`src/rtl/nrad_seq.sv`:
```
// nrad_seq: iterative non-restoring divider, one quotient bit per clock plus one correction cycle.
// Define NRAD_SIGNED_EN for two's complement operands (truncating division, remainder follows dividend).
module nrad_seq #(
  parameter int N = 8,
  parameter int M = 4
) (
  input  logic         clk,
  input  logic         rst,
  input  logic         start,
  input  logic [N-1:0] X,
  input  logic [M-1:0] Y,
  output logic         busy,
  output logic         done,
  output logic         dz,
  output logic [N-1:0] Q,
  output logic [M-1:0] R
);
  localparam int KW = $clog2(N);
  localparam logic [1:0] IDLE = 2'd0, CALC = 2'd1, CORR = 2'd2, DONE = 2'd3;
  logic [1:0] st;
  logic [N-1:0] d, qr, xm, qv;
  logic [M-1:0] dv, ym, rv;
  logic [M:0] p, ps, pn, dvx;
  logic [KW-1:0] k;
  logic zr;
`ifdef NRAD_SIGNED_EN
  logic sx, sy;
  assign xm = X[N-1] ? -X : X;
  assign ym = Y[M-1] ? -Y : Y;
  assign qv = (sx ^ sy) ? -qr : qr;
  assign rv = sx ? -p[M-1:0] : p[M-1:0];
`else
  assign xm = X;
  assign ym = Y;
  assign qv = qr;
  assign rv = p[M-1:0];
`endif
  assign dvx = {1'b0, dv};
  assign ps = {p[M-1:0], d[N-1]};
  assign pn = p[M] ? ps + dvx : ps - dvx;
  // outputs are registered one cycle behind the state; a zero divisor passes through the (no-op) correction cycle
  always_ff @(posedge clk) begin
    if (rst) begin
      st <= IDLE;
      busy <= 1'b0;
      done <= 1'b0;
      dz <= 1'b0;
      Q <= '0;
      R <= '0;
    end else begin
      busy <= (st == CALC) || (st == CORR);
      done <= (st == DONE);
      case (st)
        IDLE: if (start) begin
          d <= xm;
          dv <= ym;
          p <= '0;
          qr <= '0;
          k <= KW'(N - 1);
          zr <= (ym == '0);
          st <= (ym == '0) ? CORR : CALC;
`ifdef NRAD_SIGNED_EN
          sx <= X[N-1];
          sy <= Y[M-1];
`endif
        end
        CALC: begin
          d <= d << 1;
          p <= pn;
          qr <= {qr[N-2:0], ~pn[M]};
          k <= k - 1'b1;
          if (k == '0) st <= CORR;
        end
        CORR: begin
          if (p[M]) p <= p + dvx;
          st <= DONE;
        end
        DONE: begin
          dz <= zr;
          Q <= zr ? '1 : qv;
          R <= rv;
          st <= IDLE;
        end
      endcase
    end
  end
endmodule

```
`config.mk`:
```
export PLATFORM = ihp-sg13g2
export DESIGN_NAME = nrad_seq
export DESIGN_NICKNAME = d
export VERILOG_FILES = /design/src/rtl/nrad_seq.sv
export SDC_FILE = /design/constraint.sdc
export NUM_CORES = 1
export LEC_CHECK = 0
export BUFFER_PORTS_ARGS = -buffer_cell sg13g2_buf_2
export CORE_MARGIN = 17
export CORE_UTILIZATION = 40
export CTS_CLUSTER_DIAMETER = 200
export DETAILED_ROUTE_END_ITERATION = 6
export GPL_TIMING_DRIVEN = 0
export PLACE_DENSITY = 0.64
export SETUP_SLACK_MARGIN = 0.5
export SYNTH_ARGS = -nofsm -noshare
export SYNTH_HDL_FRONTEND = slang
export SYNTH_SLANG_ARGS = --single-unit
```
`constraint.sdc`:
```
create_clock -name clk -period 1.3 [get_ports clk]
set_input_delay 0.26 -clock clk [delete_from_list [all_inputs] [get_ports clk]]
set_output_delay 0.26 -clock clk [all_outputs]
set_load 0.02 [all_outputs]
```
==> flow_summary_export.csv <==
group,metric,value,unit
floorplan,dieArea,0.01980,mm^2
clocking,clockRootBuffer,"buf_4",
worst_setup_path,path_max_fanout,4,
global_routing,grt_pass1_wl,15700,um
sta,hold_ws,199.7,ps
sta,clock.fmax,0.7237,GHz
floorplan,initial_core_util,42.08,%
synth,synth_area,0.004556,mm^2
worst_setup_path,crit_slowest_cell,"dfrbpq_1",
synth,ys_warn_count,1,
layout,area_growth,58.02,%
synth,synthCells,293,
drt,wl_per_cell,22.78,um
synth,synth_top_area_share,49.47,%
sta,finalCritPeriodShare,106.3,%
layout,fillers,490,
worst_setup_path,slowest_delay,190,ps
floorplan,die_x,140.7,um
sta,setup_viol,4,
drt,drc,0,
clocking,cts_buffers,9,
synth,yosys.area.top_type,"dfrbpq_1",
floorplan,rows,27,
sta,min_period,1382,ps
layout,diodes,0,
sta,grt_setup_unrepaired,"yes",
clocking,cts_tree,"built",
synth,seq_area_frac_synth,49.47,%
floorplan,fp.dieH,140.7,um
place,gp_congestion,0.4647,
flow_run,cap_violations,0,
worst_setup_path,crit_type,"flop to flop",
worst_setup_path,path_common_cell,"a221oi_1",
clocking,cts_buffer_depth,2,
status,status,"complete, but fails checks",
sta,relSlewSlack,88.28,%
sta,maxSlewViolCount,0,
drt,ant_nets,0,
synth,synth_most_common_cell,"dfrbpq_1",
worst_setup_path,cp_data_arrival_time,1500,ps
power_and_ir_drop,finalPower,4933,uW
worst_setup_path,cp_top_family,"compound AO/OA/AOI/OAI gates",
drt,drt-initial-drc-count,180,
status,violations,"negative setup slack",
sta,skew,6.664,ps
synth,ys_ff_latch,46,
global_routing,antenna_found_initial,0,
global_routing,grt_pass1_vias,2445,
min_path,hold_class,"input port to flop",
power_and_ir_drop,powerDensity,685.2,mW/mm^2
layout,finalNetCount,460,
synth,synth-xor-area-share,2.868,%
sta,layout_setup_ws,-81.71,ps
worst_setup_path,crit_path_cell_trace,"buf_8, buf_16, or3_1, a221oi_1, buf_2, nand2b_1, a221oi_1, a22oi_1, a21o_1",
power_and_ir_drop,power.leakage,0.3019,uW
floorplan,ioPinCount,30,
synth,synth-compound-area-share,15.24,%
clocking,clkLatencyLatePin,240,ps
drt,vias,2424,
worst_setup_path,start_kind,"flop",
clocking,cts.sinks,46,
synth,synthMuxAreaShare,1.195,%
synth,ys_top_cells_by_count,"dfrbpq_1 (46), nor2_1 (31), nand2_1 (30), o21ai_1 (23)",
sta,drv_fanout,0,
synth,synth.area.top_cells,"dfrbpq_1 (49%), nor2_1 (4.9%), nand2_1 (4.8%)",
power_and_ir_drop,ir_drop,0.008026,V
drt,routed_via_density,5.447,
global_routing,grt_usage,7.170,%
synth,synth_cell_type_count,30,
global_routing,grt_max_degree,9,
synth,syn_area_per_cell,15.55,um^2
place,port_buffers,28,
floorplan,tap_cells,0,
sta,tightest_slew,293.8,ps
floorplan,design.core.area,0.01083,mm^2
synth,synth_comb_area_leader,"simple AND/OR/NAND/NOR gates",
global_routing,grt-ovfl-total,0,
clocking,cts.clk_slew.worst_paths,50,ps
worst_setup_path,critPathCaptureType,"flop",
layout,drive_above_1_share,37.53,%
sta,finalHoldViolCount,0,
clocking,postCtsHoldBufs,0,
worst_setup_path,cp.required,1420,ps
synth,synth-simple-area-share,24.42,%
worst_setup_path,cp_num_buf_inv,3,
drt,finalWirelength,10140,um
sta,setup_tns,-170.9,ps
clocking,htreeDepth,3,
synth,synth-main-ff-cell,"dfrbpq_1",
drt,drtPass1Iterations,4,
place,dpl.hpwl,6675,um
## layout by cell type, fill, tap and decap left out, types with 17 or more instances in the layout
master,synthesis,final
buf_2,1,19
buf_1,14,44
nand2_2,0,18
tiehi,1,46
nor3_2,0,17
dfrbpq_2,0,18
dfrbpq_1,46,28
buf_8,3,33
inv_1,17,17
o21ai_1,23,23
## per-stage QoR
stage                     utilization (%)  cell area, um^2  worst slack [ps]  std cells
after floorplan                         -             5104             181.2        338
after global placement              49.49             5358             8.764        366
after detailed placement            50.63             5481            -218.8        383
after CTS                           63.57             6882            -86.60        425
after global routing                66.50             7200            -205.7        445
final                               66.50             7200            -81.71        445
## what timing repair did
action / 4_1_cts / 5_1_grt
gates resized for setup: 141 / 26
endpoints found under the setup margin: 60 / 60
setup buffers: 31 / 20
pin swaps: 34 / 18
## flip-flops by register name, summed over array words and instances (netlist names)
signal  cells
Q           8
R           4
busy        1
d           8
done        1
dv          4
dz          1
k           3
p           5
qr          8
st          2
zr          1
## where the power goes
| group | switching [uW] | internal [uW] |
|---|---|---|
| clock | 321 | 259 |
| sequential | 141 | 2260 |
| combinational | 868 | 1080 |
| total | 1330 | 3600 |
## area by class of cell
type / count / area [um^2] / share of cell area, %
plain buffers: 20 / 457.2 / 6.351
clock buffers: 9 / 130.6 / 1.815
clock inverters: 2 / 10.89 / 0.1512
inverters: 17 / 99.79 / 1.386
multi-input cells: 209 / 2315 / 32.16
flip-flops and latches: 46 / 2286 / 31.75
tie cells: 46 / 333.8 / 4.637
repair buffers: 96 / 1566 / 21.75
## final timing paths
kind | cells past startpoint | endpoint | from | slack, ps
max reg2reg | 9 | p[4] | dv[2] | -80
min reg2reg | 2 | d[2] | d[2] | 290
max | 9 | p[4] | dv[2] | -80
min | 3 | dv[2] | Y[2] | 200
## layer usage
layer | global-route usage [%] | vias up | wire [um]
Metal5 | 0 | - | 0
Metal4 | 0.09405 | 0 | 258
Metal2 | 19.92 | 1075 | 5850
Metal1 | - | 1290 | -
Metal3 | 9.896 | 59 | 4025
## tightest hold or removal path, cell delays in order
cell	delay (ps)
buf_2	70
nand2_2	40
o21ai_1	40
## logic make-up (layout without fill, tap and decap cells)
family,count (synthesis),in the layout
flip-flops,46,46
buffers and inverters,37,144
AND/OR/NAND/NOR,129,129
multiplexers,3,3
AO/OA/AOI/OAI,68,68
XOR/XNOR,9,9
other,1,46
Note: power is estimated with default switching activity, not from simulation.
